==> src/rtl/aes_pkg.sv <==
// Shared definitions for the AES round datapath: byte/column types and the
// ShiftRows row-offset tables for Nb = 4, 6 and 8.
package aes_pkg;

    typedef logic [7:0]  byte_t;
    typedef logic [31:0] col_t;

    // Entry [r] is the left-rotation offset of state row r.
    localparam logic [3:0][3:0] SHIFT_NB4 = {4'd3, 4'd2, 4'd1, 4'd0};
    localparam logic [3:0][3:0] SHIFT_NB6 = {4'd3, 4'd2, 4'd1, 4'd0};
    localparam logic [3:0][3:0] SHIFT_NB8 = {4'd4, 4'd3, 4'd1, 4'd0};

    function automatic int shift_off(input int nb, input int row);
        logic [1:0] r;
        logic [3:0] off;
        r = row[1:0];
        case (nb)
            8:       off = SHIFT_NB8[r];
            6:       off = SHIFT_NB6[r];
            default: off = SHIFT_NB4[r];
        endcase
        return int'(off);
    endfunction

endpackage

==> src/rtl/aes_shiftrows_perm.sv <==
// Combinational ShiftRows / InvShiftRows byte routing for an Nb-column state.
// Byte s[r][c] lives at bits W-1-8*(4c+r) -: 8.
module aes_shiftrows_perm
    import aes_pkg::*;
#(
    parameter int NB = 4
) (
    input  logic              inv,
    input  logic [32*NB-1:0]  state_in,
    output logic [32*NB-1:0]  state_out
);

    localparam int W = 32 * NB;

    for (genvar c = 0; c < NB; c++) begin : g_col
        for (genvar r = 0; r < 4; r++) begin : g_row
            localparam int OFF     = shift_off(NB, r);
            localparam int SRC_FWD = (c + OFF) % NB;
            localparam int SRC_INV = (c - OFF + NB) % NB;

            byte_t fwd_b;
            byte_t inv_b;

            assign fwd_b = state_in[W-1-8*(4*SRC_FWD+r) -: 8];
            assign inv_b = state_in[W-1-8*(4*SRC_INV+r) -: 8];
            assign state_out[W-1-8*(4*c+r) -: 8] = inv ? inv_b : fwd_b;
        end
    end

endmodule

==> src/rtl/aes_shiftrows_pipe.sv <==
// Pipelined, valid/ready ShiftRows/InvShiftRows unit with a sideband tag.
// Optional per-byte odd-parity carry and checking under AES_SR_PARITY_EN.
module aes_shiftrows_pipe
    import aes_pkg::*;
#(
    parameter int NB     = 4,
    parameter int STAGES = 2,
    parameter int TAG_W  = 4
) (
    input  logic               clk,
    input  logic               rst_n,
    input  logic               flush,
    input  logic               in_valid,
    output logic               in_ready,
    input  logic               in_inv,
    input  logic [TAG_W-1:0]   in_tag,
    input  logic [32*NB-1:0]   in_state,
    output logic               out_valid,
    input  logic               out_ready,
    output logic [TAG_W-1:0]   out_tag,
    output logic [32*NB-1:0]   out_state
`ifdef AES_SR_PARITY_EN
    ,
    input  logic [NB*4-1:0]    in_par,
    output logic [NB*4-1:0]    out_par,
    output logic               par_err
`endif
);

    localparam int W = 32 * NB;
`ifdef AES_SR_PARITY_EN
    localparam int SW = TAG_W + NB * 4;
`else
    localparam int SW = TAG_W;
`endif

    if (!(NB == 4 || NB == 6 || NB == 8)) begin : g_bad_nb
        $error("aes_shiftrows_pipe: NB must be 4, 6 or 8");
    end
    if (STAGES < 1 || STAGES > 4) begin : g_bad_stages
        $error("aes_shiftrows_pipe: STAGES must be 1..4");
    end

    logic [STAGES-1:0] valid_q, valid_d;
    logic [W-1:0]      state_q [STAGES];
    logic [W-1:0]      state_d [STAGES];
    logic [SW-1:0]     side_q  [STAGES];
    logic [SW-1:0]     side_d  [STAGES];

    logic [STAGES-1:0] src_valid;
    logic [W-1:0]      src_state [STAGES];
    logic [SW-1:0]     src_side  [STAGES];

    logic [STAGES-1:0] load;
    logic              full_tail;
    logic [W-1:0]      perm_state;
    logic [SW-1:0]     in_side;

    aes_shiftrows_perm #(.NB(NB)) u_perm (
        .inv       (in_inv),
        .state_in  (in_state),
        .state_out (perm_state)
    );

`ifdef AES_SR_PARITY_EN
    // Parity bits ride in the low bit of a byte lane so the same router permutes them.
    logic [W-1:0]    par_wide, par_wide_perm;
    logic [NB*4-1:0] par_perm;
    logic            par_bad;
    logic            par_err_q, par_err_d;

    for (genvar i = 0; i < NB * 4; i++) begin : g_par
        assign par_wide[W-1-8*i -: 8] = {7'd0, in_par[NB*4-1-i]};
        assign par_perm[NB*4-1-i]     = par_wide_perm[W-8-8*i];
    end

    aes_shiftrows_perm #(.NB(NB)) u_par_perm (
        .inv       (in_inv),
        .state_in  (par_wide),
        .state_out (par_wide_perm)
    );

    always_comb begin
        par_bad = 1'b0;
        for (int i = 0; i < NB * 4; i++) begin
            par_bad = par_bad | ~(^{in_state[W-1-8*i -: 8], in_par[NB*4-1-i]});
        end
    end

    assign in_side   = {par_perm, in_tag};
    assign par_err_d = flush ? 1'b0 : (par_err_q | (in_valid & in_ready & par_bad));

    always_ff @(posedge clk) begin
        if (!rst_n) par_err_q <= 1'b0;
        else        par_err_q <= par_err_d;
    end

    assign par_err = par_err_q;
    assign out_par = side_q[STAGES-1][SW-1:TAG_W];
`else
    assign in_side = in_tag;
`endif

    // A stage can load if it or any stage behind it toward the output is empty.
    always_comb begin
        full_tail = 1'b1;
        load      = '0;
        for (int k = STAGES - 1; k >= 0; k--) begin
            full_tail = full_tail & valid_q[k];
            load[k]   = out_ready | ~full_tail;
        end
    end

    assign in_ready = load[0] & ~flush;

    for (genvar k = 0; k < STAGES; k++) begin : g_src
        if (k == 0) begin : g_head
            assign src_valid[k] = in_valid & ~flush;
            assign src_state[k] = perm_state;
            assign src_side[k]  = in_side;
        end else begin : g_body
            assign src_valid[k] = valid_q[k-1];
            assign src_state[k] = state_q[k-1];
            assign src_side[k]  = side_q[k-1];
        end
    end

    always_comb begin
        valid_d = valid_q;
        state_d = state_q;
        side_d  = side_q;
        for (int k = 0; k < STAGES; k++) begin
            if (load[k]) begin
                valid_d[k] = src_valid[k];
                if (src_valid[k]) begin
                    state_d[k] = src_state[k];
                    side_d[k]  = src_side[k];
                end
            end
        end
        if (flush) valid_d = '0;
    end

    always_ff @(posedge clk) begin
        if (!rst_n) begin
            valid_q <= '0;
            for (int k = 0; k < STAGES; k++) begin
                state_q[k] <= '0;
                side_q[k]  <= '0;
            end
        end else begin
            valid_q <= valid_d;
            state_q <= state_d;
            side_q  <= side_d;
        end
    end

    assign out_valid = valid_q[STAGES-1];
    assign out_state = state_q[STAGES-1];
    assign out_tag   = side_q[STAGES-1][TAG_W-1:0];

endmodule
==> config.mk <==
export PLATFORM = ihp-sg13g2
export DESIGN_NAME = aes_shiftrows_pipe
export DESIGN_NICKNAME = d
export VERILOG_FILES = /design/src/rtl/aes_pkg.sv /design/src/rtl/aes_shiftrows_perm.sv /design/src/rtl/aes_shiftrows_pipe.sv
export SDC_FILE = /design/constraint.sdc
export NUM_CORES = 1
export LEC_CHECK = 0
export BUFFER_PORTS_ARGS = -buffer_cell sg13g2_buf_4
export CORE_ASPECT_RATIO = 1.1
export CORE_UTILIZATION = 57
export CTS_CLUSTER_DIAMETER = 150
export CTS_CLUSTER_SIZE = 5
export DETAILED_ROUTE_END_ITERATION = 8
export HOLD_SLACK_MARGIN = 0.05
export PLACE_DENSITY = 0.84
export SLEW_MARGIN = 20
export SYNTH_ARGS = -nofsm -noshare
export SYNTH_HDL_FRONTEND = slang
export SYNTH_SLANG_ARGS = --single-unit
==> constraint.sdc <==
create_clock -name clk -period 1.6 [get_ports clk]
set_input_delay 0.24 -clock clk [delete_from_list [all_inputs] [get_ports clk]]
set_output_delay 0.24 -clock clk [all_outputs]
set_load 0.01 [all_outputs]
Yosys cells after proc, flatten, opt, wreduce, memory -nomap -nowiden
Cells that the tools add are included.
{"block": "totals", "regBits": 266, "in_bits": 138, "output_inout_bits": 134, "word_cells": 26}
{"block": "classes", "n_mux": 8, "bitwise_logic": 9, "n_reduce_logical": 3}
{"op": "8-bit two-way mux", "n": 8}
{"op": "1-bit NOT", "n": 4}
{"op": "2-bit AND reduction", "n": 2}
{"op": "1-bit bitwise AND", "n": 3}
{"op": "1-bit OR", "n": 2}
{"op": "2-bit OR reduction", "n": 1}

Depth between registers and ports, before layout
Gate-level depths: netlist of run 1.
{"block": "depth", "ltp_word": 4, "depth_mapped": 8, "ltp_nobuf": 3}

Modules after synthesis
From an unflattened synthesis of run 1, not the netlist that was laid out.
{"block": "unflattened", "cells_unflattened": 1327, "area_unflattened_um2": 24652.3}
{"mod": "aes_shiftrows_pipe", "n_inst": 1, "cells_each": 1192, "area_each_um2": 22701.8, "seq_area_each_um2": 13031.0}
{"mod": "aes_shiftrows_perm", "n_inst": 1, "cells_each": 135, "area_each_um2": 1950.5, "seq_area_each_um2": 0.0}

Worst setup path before layout of run 1
No wires, ideal clock.
{"block": "synth_timing", "path_kind": "input to register", "startpoint": "in out_ready", "endpoint": "reg state_q (netlist bit src_state[75])", "setup_time_ps": 122, "t_arrival_ps": 889, "required_time_ps": 1478, "slack_ps": 589, "path_stages": 7, "n_path_buf": 4, "cell_sequence": "nand3b_1 buf_2 and2_1 buf_4 buf_8 buf_8 mux2_1"}
{"block": "synth_between", "elab_chain_len": 2}
{"element": "from (decl)", "line_no": "aes_shiftrows_pipe.sv:19", "source": "input logic out_ready,"}
{"element": "1-bit OR", "line_no": "aes_shiftrows_pipe.sv:110", "source": "load[k] = out_ready | ~full_tail;"}
{"element": "2-bit AND reduction (no line)"}
{"element": "to (signal assigned)", "line_no": "aes_shiftrows_pipe.sv:153", "source": "state_q <= state_d;"}
{"element": "to (decl)", "line_no": "aes_shiftrows_pipe.sv:45", "source": "logic [W-1:0] state_q [STAGES];"}
Every way passes these cells.
A chain may end at the register's enable or synchronous reset.

Final worst setup path of run 1
{"block": "layout_timing", "startpoint": "reg valid_q[0]", "endpoint": "out in_ready"}
{"block": "layout_between", "elab_chain_len": 4}
{"element": "from (decl)", "line_no": "aes_shiftrows_pipe.sv:44", "source": "logic [STAGES-1:0] valid_q, valid_d;"}
{"element": "from (signal assigned)", "line_no": "aes_shiftrows_pipe.sv:152", "source": "valid_q <= valid_d;"}
{"element": "1-bit bitwise AND", "line_no": "aes_shiftrows_pipe.sv:109", "source": "full_tail = full_tail & valid_q[k];"}
{"element": "1-bit NOT", "line_no": "aes_shiftrows_pipe.sv:110"}
{"element": "1-bit OR", "line_no": "aes_shiftrows_pipe.sv:110"}
{"element": "1-bit bitwise AND", "line_no": "aes_shiftrows_pipe.sv:114", "source": "assign in_ready = load[0] & ~flush;"}
{"element": "to (decl)", "line_no": "aes_shiftrows_pipe.sv:14", "source": "output logic in_ready,"}
Every way passes these cells.

==> results of run 1 <==
[through the flow]
step	hold WS (ns)	setup WS, ns
floorplan	0.272	0.589
global placement	0.283	0.281
detailed placement	0.289	0.164
CTS	0.0692	0.174
global route	0.0641	0.0689
finish	0.0939	0.189
[critical path: stages (launching register included)]
cell      delay (ns)
dfrbpq_1        0.31
nand3b_1        0.14
buf_1           0.20
nor2b_1         0.12
buf_4           0.08
[cell type report]
class / count / area, sq um
clock inverters: 1 / 5.44
repair buffers: 498 / 5780
clock buffers: 66 / 2780
inverters: 3 / 23.6
flip-flops and latches: 266 / 13000
fillers: 1467 / 7430
tie cells: 266 / 1930
multi-input cells: 865 / 9050
[placed cells by master, fill, tap and decap left out, types with 64 or more instances in the layout]
cell	instances
tiehi	266
mux2_1	132
buf_1	197
a21oi_1	134
o21ai_1	196
buf_4	278
dfrbpq_1	266
nand4_1	64
nand2_1	64
nand3_1	132
and2_1	137
[power groups by stage]
stage	combinational, mW	sequential, mW	clock [mW]
after floorplan	0.559	9.39	0
after global placement	0.953	9.41	0
after detailed placement	0.978	9.41	0
after CTS	0.990	9.35	7.81
after global routing	1.10	9.36	8.07
final	1.01	9.35	7.78
[per-layer routing]
metal / global-route usage / up-vias
Metal5: 0 / -
Metal4: 0.0114 / 0
Metal3: 0.190 / 419
Metal2: 0.344 / 5232
Metal1: - / 5851
[final timing paths]
| kind | from | endpoint | cells after the start |
|---|---|---|---|
| setup / recovery | valid_q[0] | in_ready | 4 |
| hold / removal | in_valid | valid_q[0] | 3 |
| setup reg to reg | valid_q[0] | out_state[23] | 5 |
| hold reg to reg | src_state[16] | src_state[16] | 2 |
[sequential cells by signal, indices dropped and copies added, names as in the netlist]
register   cells
out_tag        4
valid_q        2
src_state    128
side_q         4
out_state    128
[cells by family (layout without fill, tap and decap cells)]
group	count (synthesis)	in the layout	share of synthesized area
flops	266	266	0.557
buf+inv	147	568	0.0556
other cells	1	266	0.000310
compound gates	330	330	0.128
mux	132	132	0.102
simple gates	403	403	0.156
==> flow_metrics.tcl, run 1 <==
set metrics [dict create \
    status "finished, final reports clean" \
    rsz0062_at_grt "false" \
    max_cap_violations 0 \
    cts_setup_buffers 0 \
    swShare 0.159 \
    synth.distinct_cells 19 \
    finalCriticalPeriod_ns 1.41 \
    hold_viol 0 \
    finalNonFillerCells 1965 \
    drv_fanout 0 \
    drt.antenna.violating_nets 0 \
    drtIter0Drc 667 \
    hold_path_class "input port to register" \
    diodes 0 \
    period_share 0.882 \
    grt_max_degree 9 \
    cts.sinks 266 \
    clock-root-buffer "buf_8" \
    yosys-top-cells-area "dfrbpq_1 (56%), mux2_1 (10%), o21ai_1 (7.6%)" \
    power_frac_seq 0.515 \
    io_buffers 271 \
    crit_type "register to output port" \
    die_w_um 228 \
    power.share.clock 0.429 \
    dp_cells 1898 \
    viasPerCell 5.85 \
    wl_per_cell_um 29.0 \
    peakVddDrop_mv 7.54 \
    layout-drive-gt1-share 0.188 \
    clockBufferDepth 3 \
    drc 0 \
    synthToLayoutAreaGrowth_pct 39.3 \
    critPathLaunchType "register" \
    synth_common_cells "dfrbpq_1 (266), o21ai_1 (196), and2_1 (137), a21oi_1 (134)" \
    internal-power_mw 15.3 \
    fin_skew_ns 0.00968 \
    cp_max_fo 8 \
    synthesis.instances 1279 \
    start_util 0.584 \
    power.total_mw 18.1 \
    routed-wl-metal4_um 3470 \
    ys.flop_type "dfrbpq_1" \
    cp.required_ns 1.36 \
    crit_arrival_ns 1.17 \
    num_rows 55 \
    grt_first_pass_wirelength_um 85900 \
    grt_antenna_before_repair 0 \
    tapcell.inserted 0 \
    avgSynthCellArea_sq_um 18.3 \
    grt_pass1_vias 11300 \
    fin_util 0.814 \
    slew_violations 0 \
    wl_metal3_um 22700 \
    postCtsHoldBufs 0 \
    cts_resized 0 \
    ys_warn_count 1 \
    postLayoutCellArea_sq_mm 0.0326 \
    yosysSeqAreaShare 0.557 \
    yosysMostFrequentCell "dfrbpq_1" \
    dieHeight_um 247 \
    p_per_area_mw_per_mm2 557 \
    leakagePower_nw 754 \
    nets 2101 \
    pwr-share-comb 0.056 \
    synth.top_cell.area_share 0.557 \
    clk_latency_ns 0.33 \
    design.core.area_sq_mm 0.0400 \
    reg2reg_slack_ns 0.27 \
    vias 11500 \
    firstDrtPassIters 4 \
    placed_area_sq_mm 0.0298 \
    yosys_register_bits 266 \
    max_freq_ghz 0.709 \
    clk_pin_slew_worst_paths_ns 0.02 \
    tritoncts "built" \
    numCtsBuffers 63 \
    grt-ovfl-total 0 \
    switchingPower_mw 2.88 \
    worstMarginPinSlew_ns 0.240 \
    pin_count 272 \
    grt_usage 0.132 \
    gp_congestion 0.553 \
    tns_ns 0 \
    top_layer "Metal4" \
    place_hpwl_um 45400 \
    wl_um 57100 \
    wl_metal2_um 30900 \
    relSlewSlack 0.904 \
    finalSetupViolations 0 \
    die_area_sq_mm 0.0565 \
    netlist_area_sq_mm 0.0234 \
    end_kind "output port" \
    synth_top_area_cell "dfrbpq_1" \
    h-tree-depth 3 \
]
Power figures use the tool's default switching activity.
==> inputs of run 2 (changes only) <==
GPL_TIMING_DRIVEN = 0   (was default)
==> run 2 against run 1 <==
- setup slack worse by 0.12 ns
- wire length grew 9.9%
- critical path depth grew 6
- total power rose by 0.37%
- clock skew about the same
- worst hold slack got worse by 0.0050 ns
- combinational power up 5%
- final area up 1.3%
- die area is the same
- cell count rose by 2.5%
- register-to-register slack worse by 0.20 ns
- maximum frequency fell by 7.7%
- critical path type is now register to register
==> flow_metrics.tcl, run 2 (synthesis gave the netlist of run 1 again) <==
set metrics [dict create \
    status "finished, final reports clean" \
    dieHeight_um 247 \
    drc 0 \
    use_metal4 0.0180 \
    layout_common_cells "buf_4 (283), dfrbpq_1 (266), tiehi (266)" \
    wl_per_cell_um 31.1 \
    peakVddDrop_mv 11.3 \
    placed_area_sq_mm 0.0302 \
    finalNonFillerCells 2015 \
    grt_max_degree 9 \
    hold_path_class "input port to register" \
    grt_antenna_before_repair 0 \
    slew_violations 0 \
    num_rows 55 \
    layout-drive-gt1-share 0.193 \
    crit_arrival_ns 1.72 \
    cp_max_fo 8 \
    nets 2151 \
    relSlewSlack 0.845 \
    cpPeakStageDelay_ns 0.20 \
    wl_metal2_um 31800 \
    clock-root-buffer "buf_8" \
    grt_usage 0.146 \
    io_buffers 269 \
    critPathLaunchType "register" \
    tapcell.inserted 0 \
    leakagePower_nw 729 \
    finalCriticalPeriod_ns 1.53 \
    start_util 0.584 \
    grt_first_pass_wirelength_um 93500 \
    clockBufferDepth 3 \
    wl_metal3_um 26200 \
    clk_pin_slew_worst_paths_ns 0.02 \
    cp_top_family "buffers and inverters" \
    gr-usage-metal2 0.366 \
    cp.required_ns 1.79 \
    finalSetupViolations 0 \
    final_common_cell "buf_4" \
    die_area_sq_mm 0.0565 \
    grt_pass1_vias 12400 \
    wl_um 62700 \
    power.total_mw 18.2 \
    fillCellCount 1450 \
    crit_top_cell "buf_4" \
    viasPerCell 5.98 \
    p_per_area_mw_per_mm2 551 \
    crit_type "register to register" \
    drv_fanout 0 \
    grt-ovfl-total 0 \
    place_hpwl_um 49900 \
    crit_buf_inv 7 \
    max_cap_violations 0 \
    fin_util 0.825 \
    max_freq_ghz 0.655 \
    numCtsBuffers 63 \
    grtUsagemetal3 0.215 \
    die_w_um 228 \
    drt.antenna.violating_nets 0 \
    period_share 0.955 \
    end_kind "register" \
    synthToLayoutAreaGrowth_pct 41.2 \
    diodes 0 \
    postLayoutCellArea_sq_mm 0.0330 \
    vias 12100 \
    h-tree-depth 3 \
    crit_path_top_delay_cell "buf_1" \
    worstPathCellList "buf_8 -> nand3b_1 -> buf_2 -> and2_1 -> buf_4 -> buf_8 -> buf_4 -> buf_4 -> buf_1 -> o21ai_1" \
    fin_skew_ns 0.00973 \
    routed-wl-metal4_um 4790 \
    tns_ns 0 \
    worstMarginPinSlew_ns 0.390 \
    design.core.area_sq_mm 0.0400 \
    pin_count 272 \
    cts.sinks 266 \
    firstDrtPassIters 5 \
    tritoncts "built" \
    clk_latency_ns 0.33 \
    hold_viol 0 \
    rsz0062_at_grt "false" \
    grt_most_used_layer "Metal2" \
    postCtsHoldBufs 0 \
    gp_congestion 0.563 \
    dp_cells 1947 \
    drtIter0Drc 857 \
]
==> run 2: cell types whose count changed in the layout (fill, tap and decap cells not counted), sizes merged <==
cell | previous run | this run
buf | 564 | 614
==> run 2: power breakdown <==
| part | internal, mW | switching, mW |
|---|---|---|
| combinational | 0.513 | 0.549 |
| sequential | 9.27 | 0.0768 |
| clock | 5.49 | 2.30 |
==> run 2: final timing paths <==
kind	start	to	slack [ns]	cells after the start
hold reg to reg	src_state[112]	src_state[112]	0.29	2
hold / removal	in_valid	valid_q[0]	0.09	3
setup reg to reg	valid_q[0]	src_state[101]	0.07	10
setup / recovery	valid_q[0]	src_state[101]	0.07	10
==> run 2: tightest hold or removal path, delay by kind of cell <==
kind,cells,cell delay (ns)
AO/OA/AOI/OAI,1,0.05
buffers and inverters,2,0.09
==> run 2: per-layer routing <==
metal	up-vias	share of wire
Metal3	502	0.42
Metal1	5959	-
Metal4	2	0.076
Metal5	-	0.000064
Metal2	5592	0.51
==> run 2: per-stage QoR <==
stage                     hold WS (ns)  worst slack, ns
after floorplan                  0.272            0.589
after global placement           0.282            0.301
after detailed placement         0.285           -0.341
after CTS                       0.0682           0.0122
after global routing            0.0678          0.00398
final                           0.0889           0.0722
==> run 2: final cells by class <==
type	count	area, sq um	share of cell area
plain buffers	144	1290	0.0392
clock buffers	66	2780	0.0841
clock inverters	1	5.44	0.000165
inverters	3	23.6	0.000714
multi-input cells	865	9050	0.274
flip-flops and latches	266	13000	0.395
tie cells	266	1930	0.0585
repair buffers	404	4910	0.149
==> run 2: repair_timing <==
| action | in CTS | in global routing |
|---|---|---|
| endpoints found under the setup margin | 50 | 19 |
| resized for setup | 7 | 3 |
| setup buffers | 1 | 0 |
| gates cloned | 0 | 0 |
==> inputs of run 3 (changes only) <==
CELL_PAD_IN_SITES_DETAIL_PLACEMENT = 1   (was default)
CELL_PAD_IN_SITES_GLOBAL_PLACEMENT = 1   (was default)
CORE_UTILIZATION = 48   (was 57)
PLACE_DENSITY = default   (was 0.84)
PLACE_DENSITY_LB_ADDON = 0.1   (was default)
==> run 3 against run 2 <==
- via count is 0.71% higher
- wire length increased by 10%
- highest routed layer unchanged
- critical endpoint is now src_state[79]
- clock power grew 1%
==> flow_metrics.tcl, run 3 (synthesis gave the netlist of run 1 again) <==
set metrics [dict create \
    grt-ovfl-total 0 \
    layout-drive-gt1-share 0.194 \
    num_rows 60 \
    crit_top_cell "buf_8" \
    switchingPower_mw 3.04 \
    final_common_cell "buf_4" \
    crit_buf_inv 7 \
    drtIter0Drc 818 \
    fin_util 0.694 \
    tritoncts "built" \
    dp_cells 1947 \
    relSlewSlack 0.822 \
    start_util 0.492 \
    peakVddDrop_mv 10.4 \
    drc 0 \
    synthToLayoutAreaGrowth_pct 41.2 \
    wl_um 69100 \
    power.share.clock 0.430 \
    hold_viol 0 \
    design.core.area_sq_mm 0.0476 \
    crit_arrival_ns 1.74 \
    p_per_area_mw_per_mm2 555 \
    pwr-share-comb 0.060 \
    end_kind "register" \
    finalCriticalPeriod_ns 1.53 \
    hold_slack_ns 0.0925 \
    drt.antenna.violating_nets 0 \
    finalSetupViolations 0 \
    critPathLaunchType "register" \
    layout_common_cells "buf_4 (283), dfrbpq_1 (266), tiehi (266)" \
    critical_path.startpoint "valid_q[0]" \
    period_share 0.956 \
    power_frac_seq 0.510 \
    reg2reg_depth 10 \
    max_freq_ghz 0.654 \
    firstDrtPassIters 4 \
    wl_per_cell_um 34.3 \
    cts.sinks 266 \
    io_buffers 269 \
    cp.required_ns 1.81 \
    cts_setup_buffers 0 \
    vias 12100 \
    cp_top_family "buffers and inverters" \
    reg2reg_from "valid_q[0]" \
    clock-root-buffer "buf_8" \
    die_w_um 245 \
    slew_violations 0 \
    cp_max_fo 8 \
    max_cap_violations 0 \
    grt_pass1_vias 12900 \
    fin_skew_ns 0.0101 \
    drv_fanout 0 \
    grt_max_degree 9 \
    hold_path_class "input port to register" \
    internal-power_mw 15.3 \
    crit_cells 10 \
    nets 2150 \
    tapcell.inserted 0 \
    viasPerCell 6.03 \
    reg2reg_slack_ns 0.07 \
    numCtsBuffers 63 \
    finalNonFillerCells 2014 \
    setup_ws_ns 0.0707 \
    crit_path_top_delay_cell "mux2_1" \
    worstMarginPinSlew_ns 0.445 \
    worstReg2RegEnd "src_state[79]" \
    cpPeakStageDelay_ns 0.20 \
    crit_type "register to register" \
    h-tree-depth 3 \
    diodes 0 \
    dieHeight_um 267 \
    swShare 0.166 \
    grt_first_pass_wirelength_um 103000 \
    tns_ns 0 \
    status "finished, final reports clean" \
    clk_pin_slew_worst_paths_ns 0.02 \
    place_hpwl_um 53500 \
    worstPathCellList "buf_8 -> nand3b_1 -> buf_2 -> and2_1 -> buf_4 -> buf_8 -> buf_4 -> buf_8 -> buf_2 -> mux2_1" \
    clockBufferDepth 3 \
    pin_count 272 \
    leakagePower_nw 945 \
    dp_slack_ns -0.392 \
    clk_latency_ns 0.33 \
    die_area_sq_mm 0.0654 \
    grt_antenna_before_repair 0 \
    grt_usage 0.137 \
    crit_end "src_state[79]" \
    gp_congestion 0.546 \
]
-- run 3: worst register-to-register path: stages, from the launching register on --
cell	delay, ns
dfrbpq_1	0.18
buf_8	0.09
nand3b_1	0.04
buf_2	0.11
and2_1	0.10
buf_4	0.16
buf_8	0.11
buf_4	0.16
buf_8	0.11
buf_2	0.16
mux2_1	0.20
-- run 3: worst min path at each step --
stage | start | endpoint | slack, ns | cells after the start
after floorplan | src_state[112] | src_state[112] | 0.27 | 2
after global placement | src_state[53] | src_state[53] | 0.28 | 2
after detailed placement | src_state[98] | src_state[98] | 0.29 | 2
after CTS | in_valid | valid_q[0] | 0.07 | 3
after global routing | in_valid | valid_q[0] | 0.07 | 3
final | in_valid | valid_q[0] | 0.09 | 3
-- run 3: final cells by class --
cell class,count,area [sq um]
plain buffers,144,1290
tie cells,266,1930
flip-flops and latches,266,13000
inverters,3,23.6
repair buffers,403,4900
fillers,2956,14600
multi-input cells,865,9050
clock buffers,66,2780
clock inverters,1,5.44
-- run 3: stage by stage --
step           power [mW]  instance area (sq um)
2_1_floorplan        9.95                  25300
3_3_place_gp         10.4                  29200
3_5_place_dp         10.5                  30200
4_1_cts              18.3                  33000
5_1_grt              18.7                  33000
6_report             18.3                  33000
-- run 3: power by group through the flow --
stage	Combinational [mW]	Sequential, mW	Clock [mW]
floorplan	0.559	9.39	0
detailed placement	1.05	9.42	0
global route	1.18	9.36	8.15
global placement	0.949	9.41	0
finish	1.09	9.35	7.88
CTS	1.06	9.35	7.86
-- run 3: per-layer routing --
layer / routed length [um] / GRT usage
Metal5: 105 / 0.000629
Metal2: 37800 / 0.362
Metal4: 3190 / 0.0102
Metal3: 27900 / 0.195
-- run 3: timing repair --
action / 4_1_cts / 5_1_grt
cloned: 0 / 0
setup endpoints to repair: 102 / 9
gates resized for setup: 8 / 5
hold buffers: 0 / 0
pin swaps: 0 / 0
